File: src/rtl/mastermind_engine.sv
// Mastermind game engine: loads a secret code and guesses one peg per key press.
// Each guess is scored by exact and colour-partial counts, then a win or loss is declared.
module mastermind_engine #(
   parameter  int PEGS        = 4,
   parameter  int COLOR_BITS  = 3,
   parameter  int MAX_GUESSES = 8,
   localparam int NCOLORS     = 1 << COLOR_BITS,
   localparam int CW          = $clog2(PEGS + 1),
   localparam int GW          = $clog2(MAX_GUESSES + 1),
   localparam int IW          = (PEGS > 1) ? $clog2(PEGS) : 1
) (
   input  logic                  clk,
   input  logic                  reset,
   input  logic                  load,
   input  logic [COLOR_BITS-1:0] peg_in,
   input  logic                  new_game,
   output logic [1:0]            phase,
   output logic [IW-1:0]         peg_index,
   output logic [GW-1:0]         guess_count,
   output logic [CW-1:0]         exact_count,
   output logic [CW-1:0]         partial_count,
   output logic                  score_valid,
   output logic                  win,
   output logic                  lose
);

   typedef enum logic [2:0] {
      S_LOAD, S_LOAD_WAIT, S_GUESS, S_GUESS_WAIT, S_SCORE, S_DONE
   } state_t;

   localparam logic [IW-1:0]       I_LAST = IW'(PEGS - 1);
   localparam logic [GW-1:0]       G_MAX  = GW'(MAX_GUESSES);
   localparam logic [CW-1:0]       C_FULL = CW'(PEGS);
   localparam logic [COLOR_BITS:0] C_END  = (COLOR_BITS + 1)'(NCOLORS);

   state_t r_state;
   state_t w_next;

   logic [PEGS-1:0][COLOR_BITS-1:0] r_code;
   logic [PEGS-1:0][COLOR_BITS-1:0] r_guess;
   logic [IW-1:0]       r_idx;
   logic [GW-1:0]       r_gc;
   logic [CW-1:0]       r_exact;
   logic [CW-1:0]       r_partial;
   logic [CW-1:0]       r_acc;
   logic [COLOR_BITS:0] r_c;
   logic                r_sv;
   logic                r_win;
   logic                r_lose;
   logic                r_armed;

   logic                  w_last;
   logic                  w_cap;
   logic                  w_scan_end;
   logic                  w_win;
   logic                  w_lose;
   logic [COLOR_BITS-1:0] w_col;
   logic [CW-1:0]         w_nc;
   logic [CW-1:0]         w_ng;
   logic [CW-1:0]         w_min;
   logic [CW-1:0]         w_ex;
   logic [GW-1:0]         w_gc_inc;

   assign w_last     = (r_idx == I_LAST);
   assign w_cap      = load & r_armed;
   assign w_scan_end = (r_c == C_END);
   assign w_col      = r_c[COLOR_BITS-1:0];
   assign w_gc_inc   = r_gc + GW'(1);
   assign w_win      = (w_ex == C_FULL);
   assign w_lose     = (w_gc_inc == G_MAX);
   assign w_min      = (w_nc < w_ng) ? w_nc : w_ng;

   // Per-colour occurrence counts for the colour under scan, plus exact hits
   always_comb begin
      w_nc = '0;
      w_ng = '0;
      w_ex = '0;
      for (int i = 0; i < PEGS; i++) begin
         if (r_code[i] == w_col)    w_nc = w_nc + CW'(1);
         if (r_guess[i] == w_col)   w_ng = w_ng + CW'(1);
         if (r_code[i] == r_guess[i]) w_ex = w_ex + CW'(1);
      end
   end

   always_ff @(posedge clk or posedge reset) begin
      if (reset) r_state <= S_LOAD;
      else       r_state <= w_next;
   end

   always_comb begin
      w_next = r_state;
      if (new_game) begin
         w_next = S_LOAD;
      end else begin
         case (r_state)
            S_LOAD:       if (w_cap) w_next = S_LOAD_WAIT;
            S_LOAD_WAIT:  if (!load) w_next = w_last ? S_GUESS : S_LOAD;
            S_GUESS:      if (w_cap) w_next = S_GUESS_WAIT;
            S_GUESS_WAIT: if (!load) w_next = w_last ? S_SCORE : S_GUESS;
            S_SCORE: begin
               if (w_scan_end) begin
                  if (w_win || w_lose) w_next = S_DONE;
                  else                 w_next = S_GUESS;
               end
            end
            S_DONE:  w_next = S_DONE;
            default: w_next = S_LOAD;
         endcase
      end
   end

   always_comb begin
      phase = 2'd0;
      case (r_state)
         S_GUESS, S_GUESS_WAIT: phase = 2'd1;
         S_SCORE:               phase = 2'd2;
         S_DONE:                phase = 2'd3;
         default:               phase = 2'd0;
      endcase
   end

   assign peg_index     = r_idx;
   assign guess_count   = r_gc;
   assign exact_count   = r_exact;
   assign partial_count = r_partial;
   assign score_valid   = r_sv;
   assign win           = r_win;
   assign lose          = r_lose;

   // A press only counts once load has been seen low since the last new_game
   always_ff @(posedge clk or posedge reset) begin
      if (reset)         r_armed <= 1'b0;
      else if (new_game) r_armed <= 1'b0;
      else if (!load)    r_armed <= 1'b1;
   end

   always_ff @(posedge clk or posedge reset) begin
      if (reset) begin
         r_code    <= '0;
         r_guess   <= '0;
         r_idx     <= '0;
         r_gc      <= '0;
         r_exact   <= '0;
         r_partial <= '0;
         r_acc     <= '0;
         r_c       <= '0;
         r_sv      <= 1'b0;
         r_win     <= 1'b0;
         r_lose    <= 1'b0;
      end else if (new_game) begin
         r_code    <= '0;
         r_guess   <= '0;
         r_idx     <= '0;
         r_gc      <= '0;
         r_exact   <= '0;
         r_partial <= '0;
         r_acc     <= '0;
         r_c       <= '0;
         r_sv      <= 1'b0;
         r_win     <= 1'b0;
         r_lose    <= 1'b0;
      end else begin
         r_sv <= 1'b0;
         case (r_state)
            S_LOAD: if (w_cap) r_code[r_idx] <= peg_in;
            S_LOAD_WAIT: begin
               if (!load) r_idx <= w_last ? '0 : r_idx + IW'(1);
            end
            S_GUESS: if (w_cap) r_guess[r_idx] <= peg_in;
            S_GUESS_WAIT: begin
               if (!load) begin
                  r_idx <= w_last ? '0 : r_idx + IW'(1);
                  r_c   <= '0;
                  r_acc <= '0;
               end
            end
            S_SCORE: begin
               if (!w_scan_end) begin
                  r_acc <= r_acc + w_min;
                  r_c   <= r_c + (COLOR_BITS + 1)'(1);
               end else begin
                  r_exact   <= w_ex;
                  r_partial <= r_acc - w_ex;
                  r_gc      <= w_gc_inc;
                  r_sv      <= 1'b1;
                  r_win     <= w_win;
                  r_lose    <= !w_win && w_lose;
               end
            end
            default: ;
         endcase
      end
   end

endmodule

File: config.mk
export PLATFORM = asap7
export DESIGN_NAME = mastermind_engine
export DESIGN_NICKNAME = d
export VERILOG_FILES = /design/src/rtl/mastermind_engine.sv
export SDC_FILE = /design/constraint.sdc
export NUM_CORES = 1
export LEC_CHECK = 0
export BUFFER_PORTS_ARGS = -buffer_cell BUFx2_ASAP7_75t_R
export CORE_ASPECT_RATIO = 1.5
export CORE_MARGIN = 1
export CORE_UTILIZATION = 55
export CORNER = TC
export CTS_BUF_LIST = BUFx8_ASAP7_75t_R
export DETAILED_ROUTE_END_ITERATION = 10
export PLACE_DENSITY = 0.8
export SYNTH_ARGS = -nofsm -noshare
export SYNTH_HDL_FRONTEND = slang
export SYNTH_SLANG_ARGS = --single-unit
File: constraint.sdc
# times in ps, capacitances in fF
create_clock -name clk -period 787 [get_ports clk]
set_input_delay 78.7 -clock clk [delete_from_list [all_inputs] [get_ports clk]]
set_output_delay 78.7 -clock clk [all_outputs]
set_load 1 [all_outputs]
==> results of run 1 <==
## cells in the final DEF, fill, tap and decap left out, drive strengths merged, types with 3 or more instances in the layout
cell	count
BUF	29
NOR2	11
OA21	10
TIEHI	49
OR2	5
AO32	12
AND4	7
INV	44
OR3	25
XNOR2	31
AND3	14
OAI22	21
NAND2	16
XOR2	23
AO21	14
AOI21	4
OR4	8
OAI21	6
NOR3	5
OA211	3
DFFASRHQN	49
AND2	8
## cell usage after synthesis, drive strengths merged
cell type,instances,area (µm²)
AND2,8,0.6998
AND3,14,1.225
AND4,7,0.7436
AND5,1,0.1166
AO21,14,1.225
AO22,2,0.2624
AO221,2,0.3062
AO32,12,1.400
AOI21,4,0.4666
AOI211,2,0.3499
AOI22,2,0.2916
BUF,15,1.560
DFFASRHQN,49,18.57
FA,1,0.2041
INV,42,1.837
MAJ,2,0.2624
NAND2,16,1.400
NOR2,11,0.9623
NOR3,5,0.8019
OA21,10,1.021
OA211,3,0.3499
OAI21,6,0.6998
OAI22,21,3.062
OR2,5,0.4666
OR3,25,2.187
OR4,8,0.8311
OR5,2,0.2333
TIEHI,1,0.04374
XNOR2,31,4.972
XOR2,23,3.689
## sequential cells by signal (all words and copies together) (netlist names)
signal         count
r_guess           12
exact_count        3
r_state            3
guess_count        4
r_acc              3
partial_count      3
r_c                4
r_armed            1
lose               1
score_valid        1
r_code            12
peg_index          2
## cell type report
cell class	count	area [µm²]	area share [%]
multi-input cells	237	28.23	50.27
flip-flops and latches	49	18.57	33.08
well taps	86	2.508	4.466
tie cells	49	2.143	3.817
inverters	42	1.852	3.298
repair buffers	23	1.677	2.986
clock buffers	6	1.050	1.870
clock inverters	2	0.1166	0.2077
## cells by family after synthesis
logic type | count (synthesis)
buffers and inverters | 57
AND/OR/NAND/NOR | 102
XOR/XNOR | 54
adder cells (fa/ha/maj) | 3
flip-flops | 49
AO/OA/AOI/OAI | 78
other | 1
## layer usage
layer | track usage [%] | vias to the layer above | wire length [µm]
M1 | - | 1269 | -
M2 | 15.79 | 1922 | 298
M3 | 18.35 | 152 | 506
M4 | 1.677 | 27 | 47
M5 | 2.558 | 0 | 25
M6 | 0 | 0 | 0
M7 | 0 | - | 0
## final timing paths
kind / slack [ps] / startpoint / end / depth (start not counted)
setup / recovery: 318 / r_c[0]$_DFFE_PP0P_ / r_acc[2]$_DFFE_PP0P_ / 9
hold / removal: 49 / load / r_armed$_DFFE_PP0P_ / 2
setup reg to reg: 318 / r_c[0]$_DFFE_PP0P_ / r_acc[2]$_DFFE_PP0P_ / 9
hold reg to reg: 57 / lose$_DFFE_PP0P_ / lose$_DFFE_PP0P_ / 1
max in group asynchronous: 664 / reset / r_guess[9]$_DFFE_PP0P_ / 2
min in group asynchronous: 73 / reset / partial_count[2]$_DFFE_PP0P_ / 2
## through the flow
| step | util (%) | hold slack, ps | cell area, µm² | cells | worst slack, ps |
|---|---|---|---|---|---|
| 2_1_floorplan | - | 54.75 | 52.34 | 392 | 353.4 |
| 3_3_place_gp | 60.90 | 56.63 | 54.98 | 486 | 321.2 |
| 3_5_place_dp | 60.90 | 57.58 | 54.98 | 486 | 312.7 |
| 4_1_cts | 62.19 | 48.07 | 56.15 | 494 | 319.7 |
| 5_1_grt | 62.19 | 48.00 | 56.15 | 494 | 304.8 |
| 6_report | 62.19 | 49.09 | 56.15 | 494 | 318.2 |
## report_power, final
| group | total, µW | switching (µW) | internal (µW) |
|---|---|---|---|
| clock network | 50.8 | 24.1 | 26.7 |
| registers | 49.9 | 5.77 | 44.2 |
| logic | 84.1 | 43.6 | 40.5 |
| total | 185 | 73.5 | 111 |
==> impl_metrics.toml, run 1 <==
[status]
run_status = "finished clean"

[sta]
finalCritPeriodShare_pct = 59.57
skew_ps = 3.096
fin_tns_setup_ps = 0
slew_violations = 0
layout_min_cycle_time_ps = 468.8
relSlewSlack_pct = 31.72
clock.fmax_mhz = 2133
finalHoldViolCount = 0
grt_setup_unrepaired = "false"
tightest_slew_ps = 218.5
setup_viol = 0

[place]
port_buffers = 23
gp_congestion = 0.5494
dpl.hpwl_um = 683.6

[floorplanning]
die_w_um = 9.803
die_h_um = 13.71
num_rows = 43
die_area_um2 = 134.4
io_pins = 24
initial_core_util_pct = 55.65
core_um2 = 90.28

[cells_and_area]
area_delta_synth_final_pct = 11.75
drive_above_1_share_pct = 28.68
antennaDiodeCount = 0
nNetsFinal = 415
n_fill_cell = 444

[clock_tree]
clockBufferDepth = 2
htree_levels = 2
root_buffer = "BUFx8"
cts_sinks = 49
cts_resized = 0
clock_latency_ps = 50
cts_tree = "done"
cts_setup_buffers = 0
clkTransAtPathRegs_ps = 18
cts_made_buffers = 5
hold_buffers = 0

[power]
ir_worst_vdd_mv = 1.164
p_per_area_mw_per_mm2 = 3293
p_leak_uw = 0.04095
p_total_uw = 184.9

[route]
drtIter0Drc = 59
drc = 0
ant_nets = 0
drt-vias-per-instance = 6.822
totalWireLength_um = 877
vias = 3370
wl_per_cell_um = 1.775
first_pass_iters = 4

[logic_synthesis]
synthXorXnorAreaFrac_pct = 17.24
yosysWarnings = 1
synth.cell_area_um2 = 50.24
synthSimpleGateAreaFrac_pct = 19.24
syn_avg_cell_area_um2 = 0.1461
ys_ff_latch = 49
synth_comb_area_leader = "simple AND/OR/NAND/NOR gates"
synth-adder-area-share_pct = 0.9286
syn_inst = 344
synth_compound_area_share_pct = 18.78
synthDistinctLibCells = 38
seq_area_frac_synth_pct = 36.97

[grt]
grtUsageTotal_pct = 7.977
grt_pass1_wl_mm = 1.418
grt_pass1_vias = 3126
grt_max_degree = 50
grt_overflow = 0

[worst_setup_path]
crit_family = "simple AND/OR/NAND/NOR gates"
crit_path_frequent_cell = "OR4x1"
critical_path_arrival_ps = 501
cp-end-kind = "register"
cp.required_ps = 820
slowest_delay_ps = 116
slowest_stage = "DFFASRHQNx1"
critPathKind = "register to register"
crit_chain = "XOR2x2, OR3x1, OR4x1, OA211x2, OR4x1, AND4x2, OR5x1, AND5x1, AOI22x1"
cp_max_fo = 16
setup.worst_path.start_class = "register"
worst-path-buf-inv = 0

[flow_run]
cap_violations = 0

[worst_hold_path]
hp-class = "input port to register"
No activity file was read; power rests on OpenSTA's default activity.
==> run 2, diff against run 1 <==
clock period = 450 ps   (was 787 ps; I/O delays follow)
==> run 2 against run 1 <==
Against the previous run: wire length shrank 0.80%; utilization grew 0.66 points; clock skew is essentially flat; first-iteration DRC count shrank 58%; power grew 77%; via count is the same; combinational power grew 83%; worst hold slack lost 34 ps; sequential share of layout area shrank 0.35 points; sequential cell count is the same; non-clock buffer count grew 5; register-to-register slack lost 290 ps; critical path type unchanged; largest cell class unchanged; largest power group unchanged; highest routed layer unchanged.
==> impl_metrics.toml, run 2 (synthesized netlist as in run 1, its figures left out) <==
[power]
seq_power_share_pct = 25.1
p_total_uw = 327.4
comb_power_share_pct = 47.0
power_frac_clock_pct = 27.9
p_int_uw = 197.3
p_leak_uw = 0.04212
p_per_area_mw_per_mm2 = 5770
ir_worst_vdd_mv = 2.301
p_sw_share_pct = 39.72
netSwitchingPower_uw = 130.1

[grt]
grt_pass1_vias = 3054
grtUsageTotal_pct = 8.017
grt_pass1_wl_mm = 1.418
grt_overflow = 0
grt_max_degree = 50

[sta]
skew_ps = 3.146
layout_min_cycle_time_ps = 426.0
finalHoldViolCount = 0
finalCritPeriodShare_pct = 94.66
setup_viol = 0
relSlewSlack_pct = 32.97
clock.fmax_mhz = 2348
fin_tns_setup_ps = 0
grt_setup_unrepaired = "false"
slew_violations = 0
tightest_slew_ps = 214.5

[route]
drtIter0Drc = 25
first_pass_iters = 4
totalWireLength_um = 870
wl_per_cell_um = 1.743
drc = 0
vias = 3370
ant_nets = 0
drt-vias-per-instance = 6.754

[clock_tree]
clockBufferDepth = 2
cts_setup_buffers = 0
hold_buffers = 0
cts_sinks = 49
cts_made_buffers = 5
root_buffer = "BUFx8"
clkTransAtPathRegs_ps = 19
cts_tree = "done"
htree_levels = 2
cts_resized = 0
clock_latency_ps = 50

[cells_and_area]
layout_common_cells = "DFFASRHQNx1 (49), TIEHIx1 (49), INVx1 (41), XNOR2x2 (31), OR3x1 (25)"
n_fill_cell = 424
multiInputGateArea_um2 = 28.23
reg.largest.list = "r_code: 12 flops, r_guess: 12 flops"
register_area_um2 = 18.57
stdcell_count = 499
final_util_pct = 62.86
nNetsFinal = 420
drive_above_1_share_pct = 29.78
final_cell_area_um2 = 56.75
area_delta_synth_final_pct = 12.94
antennaDiodeCount = 0

[place]
port_buffers = 23
placed_area_um2 = 55.54
dp_cells = 491
gp_congestion = 0.5738
dpl.hpwl_um = 692.9

[worst_hold_path]
hold_depth = 2
hp-class = "input port to register"

[worst_setup_path]
worst-path-buf-inv = 1
cp.required_ps = 483
slowest_stage = "DFFASRHQNx1"
crit_path_frequent_cell = "OR4x1"
reg2reg_depth = 10
path_depth = 10
crit_chain = "BUFx6f, XOR2x2, OR3x1, OR4x1, OA211x2, OR4x1, AND4x2, OR5x1, AND5x1, AOI22x1"
setup.worst_path.start_class = "register"
slowest_delay_ps = 62
critical_path_arrival_ps = 459
cp-end-kind = "register"
critPathKind = "register to register"
crit_family = "simple AND/OR/NAND/NOR gates"
cp_max_fo = 16

[floorplanning]
initial_core_util_pct = 55.65
num_rows = 43
die_w_um = 9.803
io_pins = 24
die_area_um2 = 134.4
core_um2 = 90.28
die_h_um = 13.71

[flow_run]
cap_violations = 0

[status]
run_status = "finished clean"
-- run 2: cell types whose count changed in the layout (fill, tap and decap cells not counted), sizes merged --
cell	delta
BUF	+5
-- run 2: final cells by class --
type	instances	area share, %
multi-input cells	237	49.74
flip-flops and latches	49	32.73
well taps	86	4.419
repair buffers	28	3.931
tie cells	49	3.777
inverters	42	3.263
clock buffers	6	1.850
clock inverters	2	0.2826
-- run 2: stage by stage --
stage | hold WS [ps] | worst slack [ps]
2_1_floorplan | 41.66 | 16.43
3_3_place_gp | 56.65 | 26.09
3_5_place_dp | 57.87 | 19.19
4_1_cts | 14.19 | 24.70
5_1_grt | 14.94 | 15.88
6_report | 14.87 | 24.03
-- run 2: power by group through the flow --
| stage | Combinational, µW | Sequential [µW] | Clock (µW) |
|---|---|---|---|
| after floorplan | 147 | 82.0 | 0 |
| after global placement | 152 | 84.2 | 0 |
| after detailed placement | 153 | 84.3 | 0 |
| after CTS | 154 | 82.2 | 92.2 |
| after global routing | 161 | 82.4 | 95.1 |
| final | 154 | 82.2 | 91.3 |
-- run 2: layer usage --
layer  vias to the layer above  wire length, µm  global-route usage, %
M1                        1279                -                      -
M6                           0                0                      0
M3                         185              497                  18.26
M5                           0               32                  2.862
M7                           -                0                      0
M2                        1881              286                  16.18
M4                          25               53                  1.317
-- run 2: path summary, 6_finish.rpt --
kind	slack (ps)	to	from
min reg2reg	57	lose$_DFFE_PP0P_	lose$_DFFE_PP0P_
max	24	r_acc[2]$_DFFE_PP0P_	r_c[0]$_DFFE_PP0P_
max in group asynchronous	363	r_c[2]$_DFFE_PP0P_	reset
min	15	r_armed$_DFFE_PP0P_	load
max reg2reg	24	r_acc[2]$_DFFE_PP0P_	r_c[0]$_DFFE_PP0P_
min in group asynchronous	42	exact_count[1]$_DFFE_PP0P_	reset
==> run 3, diff against run 2 <==
PLACE_DENSITY = 0.83   (was 0.8)
clock period = 365 ps   (was 450 ps; I/O delays follow)
==> run 3 against run 2 <==
Against the previous run: the run now ends with negative setup slack unresolved; clock power increased by 20%; clock skew grew 0.15 ps; critical path depth did not move; worst setup slack got worse by 63 ps; count of clock-buffer cells in the layout unchanged; via count up 8.2%; largest power group unchanged; highest routed layer unchanged.
==> impl_metrics.toml, run 3 (synthesized netlist as in run 1, its figures left out) <==
[floorplanning]
initial_core_util_pct = 55.65
core_um2 = 90.28
die_h_um = 13.71
die_w_um = 9.803
die_area_um2 = 134.4
io_pins = 24
num_rows = 43

[cells_and_area]
register_area_um2 = 18.57
drive_above_1_share_pct = 39.02
reg.largest.list = "r_code: 12 flops, r_guess: 12 flops"
antennaDiodeCount = 0
n_fill_cell = 419
layout_common_cells = "BUFx3 (54), DFFASRHQNx1 (49), TIEHIx1 (49), INVx1 (41), XNOR2x2 (31)"
area_delta_synth_final_pct = 23.94
final_common_cell = "BUFx3"
nNetsFinal = 476
multiInputGateArea_um2 = 28.59

[worst_hold_path]
min_from = "load"
hold_depth = 2
hp-class = "input port to register"
worstHoldEndpoint = "r_armed$_DFFE_PP0P_"

[sta]
clock.fmax_mhz = 2474
setup_viol = 4
skew_ps = 3.296
tightest_slew_ps = 225.8
finalHoldViolCount = 0
layout_min_cycle_time_ps = 404.2
finalCritPeriodShare_pct = 110.8
setup_ws_ps = -39.24
grt_setup_unrepaired = "true"
slew_violations = 0
hold_slack_ps = 7.618
relSlewSlack_pct = 29.44

[power]
ir_worst_vdd_mv = 2.662
p_per_area_mw_per_mm2 = 7361
p_total_uw = 458.4
p_leak_uw = 0.05329

[worst_setup_path]
crit_chain = "BUFx6f, XOR2x2, OR3x1, OR4x1, OA211x2, OR4x1, AND4x2, OR5x1, AND5x1, AOI22x1"
critical_path_arrival_ps = 437
reg2reg_from = "r_c[1]$_DFFE_PP0P_"
cp-end-kind = "register"
r2r_slack_ps = -39
setup.worst_path.start_class = "register"
worst-path-buf-inv = 1
rr_endpoint = "r_acc[2]$_DFFE_PP0P_"
cp_max_fo = 8
crit_path_frequent_cell = "OR4x1"
slowest_stage = "DFFASRHQNx1"
crit_family = "simple AND/OR/NAND/NOR gates"
critPathKind = "register to register"
slowest_delay_ps = 65
reg2reg_depth = 10
cp.required_ps = 398

[place]
gp_congestion = 0.5682
dpl.hpwl_um = 774.8
port_buffers = 23
pre_cts_ws_ps = -44.71

[route]
wl_per_cell_um = 1.755
drt-vias-per-instance = 6.569
drtIter0Drc = 61
first_pass_iters = 4
ant_nets = 0
vias = 3646
drc = 0
totalWireLength_um = 974

[grt]
grt_max_degree = 50
grtUsageTotal_pct = 8.994
grt_overflow = 0
grt_pass1_vias = 3391
grt_pass1_wl_mm = 1.576

[clock_tree]
clockBufferDepth = 2
cts_made_buffers = 5
cts_tree = "done"
clkTransAtPathRegs_ps = 18
root_buffer = "BUFx8"
htree_levels = 2
clock_latency_ps = 50
cts_sinks = 49

[flow_run]
cap_violations = 0

[status]
violations = "negative setup slack"
run_status = "finished, violations left"
[run 3: layer usage]
metal | vias up | GRT usage (%) | routed length [µm] | part of all wire [%]
M1 | 1391 | - | - | -
M4 | 31 | 1.647 | 65 | 6.7
M7 | - | 0 | 0 | 0
M5 | 0 | 2.862 | 28 | 2.9
M2 | 2021 | 16.55 | 298 | 31
M3 | 203 | 21.92 | 582 | 60
M6 | 0 | 0 | 0 | 0
[run 3: worst register-to-register path: stages, from the launching register on]
cell and delay, ps:
DFFASRHQNx1 65, BUFx6f 28, XOR2x2 30, OR3x1 30, OR4x1 48, OA211x2 45
OR4x1 35, AND4x2 24, OR5x1 43, AND5x1 25, AOI22x1 15
[run 3: layout make-up]
class / count / share of cell area [%]
well taps: 86 / 4.027
clock inverters: 2 / 0.1873
flip-flops and latches: 49 / 29.83
multi-input cells: 237 / 45.91
tie cells: 49 / 3.442
repair buffers: 84 / 11.92
clock buffers: 6 / 1.686
inverters: 42 / 2.997
[run 3: what timing repair did]
item / in CTS / in global routing
pin swaps: 2 / 8
hold buffers: 0 / 0
setup buffers: 0 / 2
gates resized for setup: 2 / 4
endpoints found under the setup margin: 4 / 4
cloned: 0 / 0
[run 3: worst max-delay path by stage]
stage          cells after the start              endpoint  slack [ps]                from
2_1_floorplan                     10  r_acc[2]$_DFFE_PP0P_         -65  r_c[1]$_DFFE_PP0P_
4_1_cts                           10  r_acc[2]$_DFFE_PP0P_         -39  r_c[1]$_DFFE_PP0P_
5_1_grt                           10  r_acc[2]$_DFFE_PP0P_         -48  r_c[1]$_DFFE_PP0P_
3_3_place_gp                      10  r_acc[2]$_DFFE_PP0P_         -40  r_c[1]$_DFFE_PP0P_
3_5_place_dp                      10  r_acc[2]$_DFFE_PP0P_         -45  r_c[1]$_DFFE_PP0P_
6_report                          10  r_acc[2]$_DFFE_PP0P_         -39  r_c[1]$_DFFE_PP0P_
[run 3: per-stage QoR]
stage | area [µm²] | instances | utilization, % | TNS, ps
floorplan | 52.58 | 392 | - | -135.8
global placement | 60.67 | 545 | 67.20 | -117.5
detailed placement | 60.67 | 545 | 67.20 | -133.6
CTS | 61.91 | 553 | 68.57 | -128.4
global route | 62.27 | 555 | 68.98 | -169.8
finish | 62.27 | 555 | 68.98 | -128.2
[run 3: report_power, final]
group          switching, µW  internal (µW)  total (µW)
logic                    116            133         249
clock network           52.3           57.6         110
registers               3.87           95.1        99.0
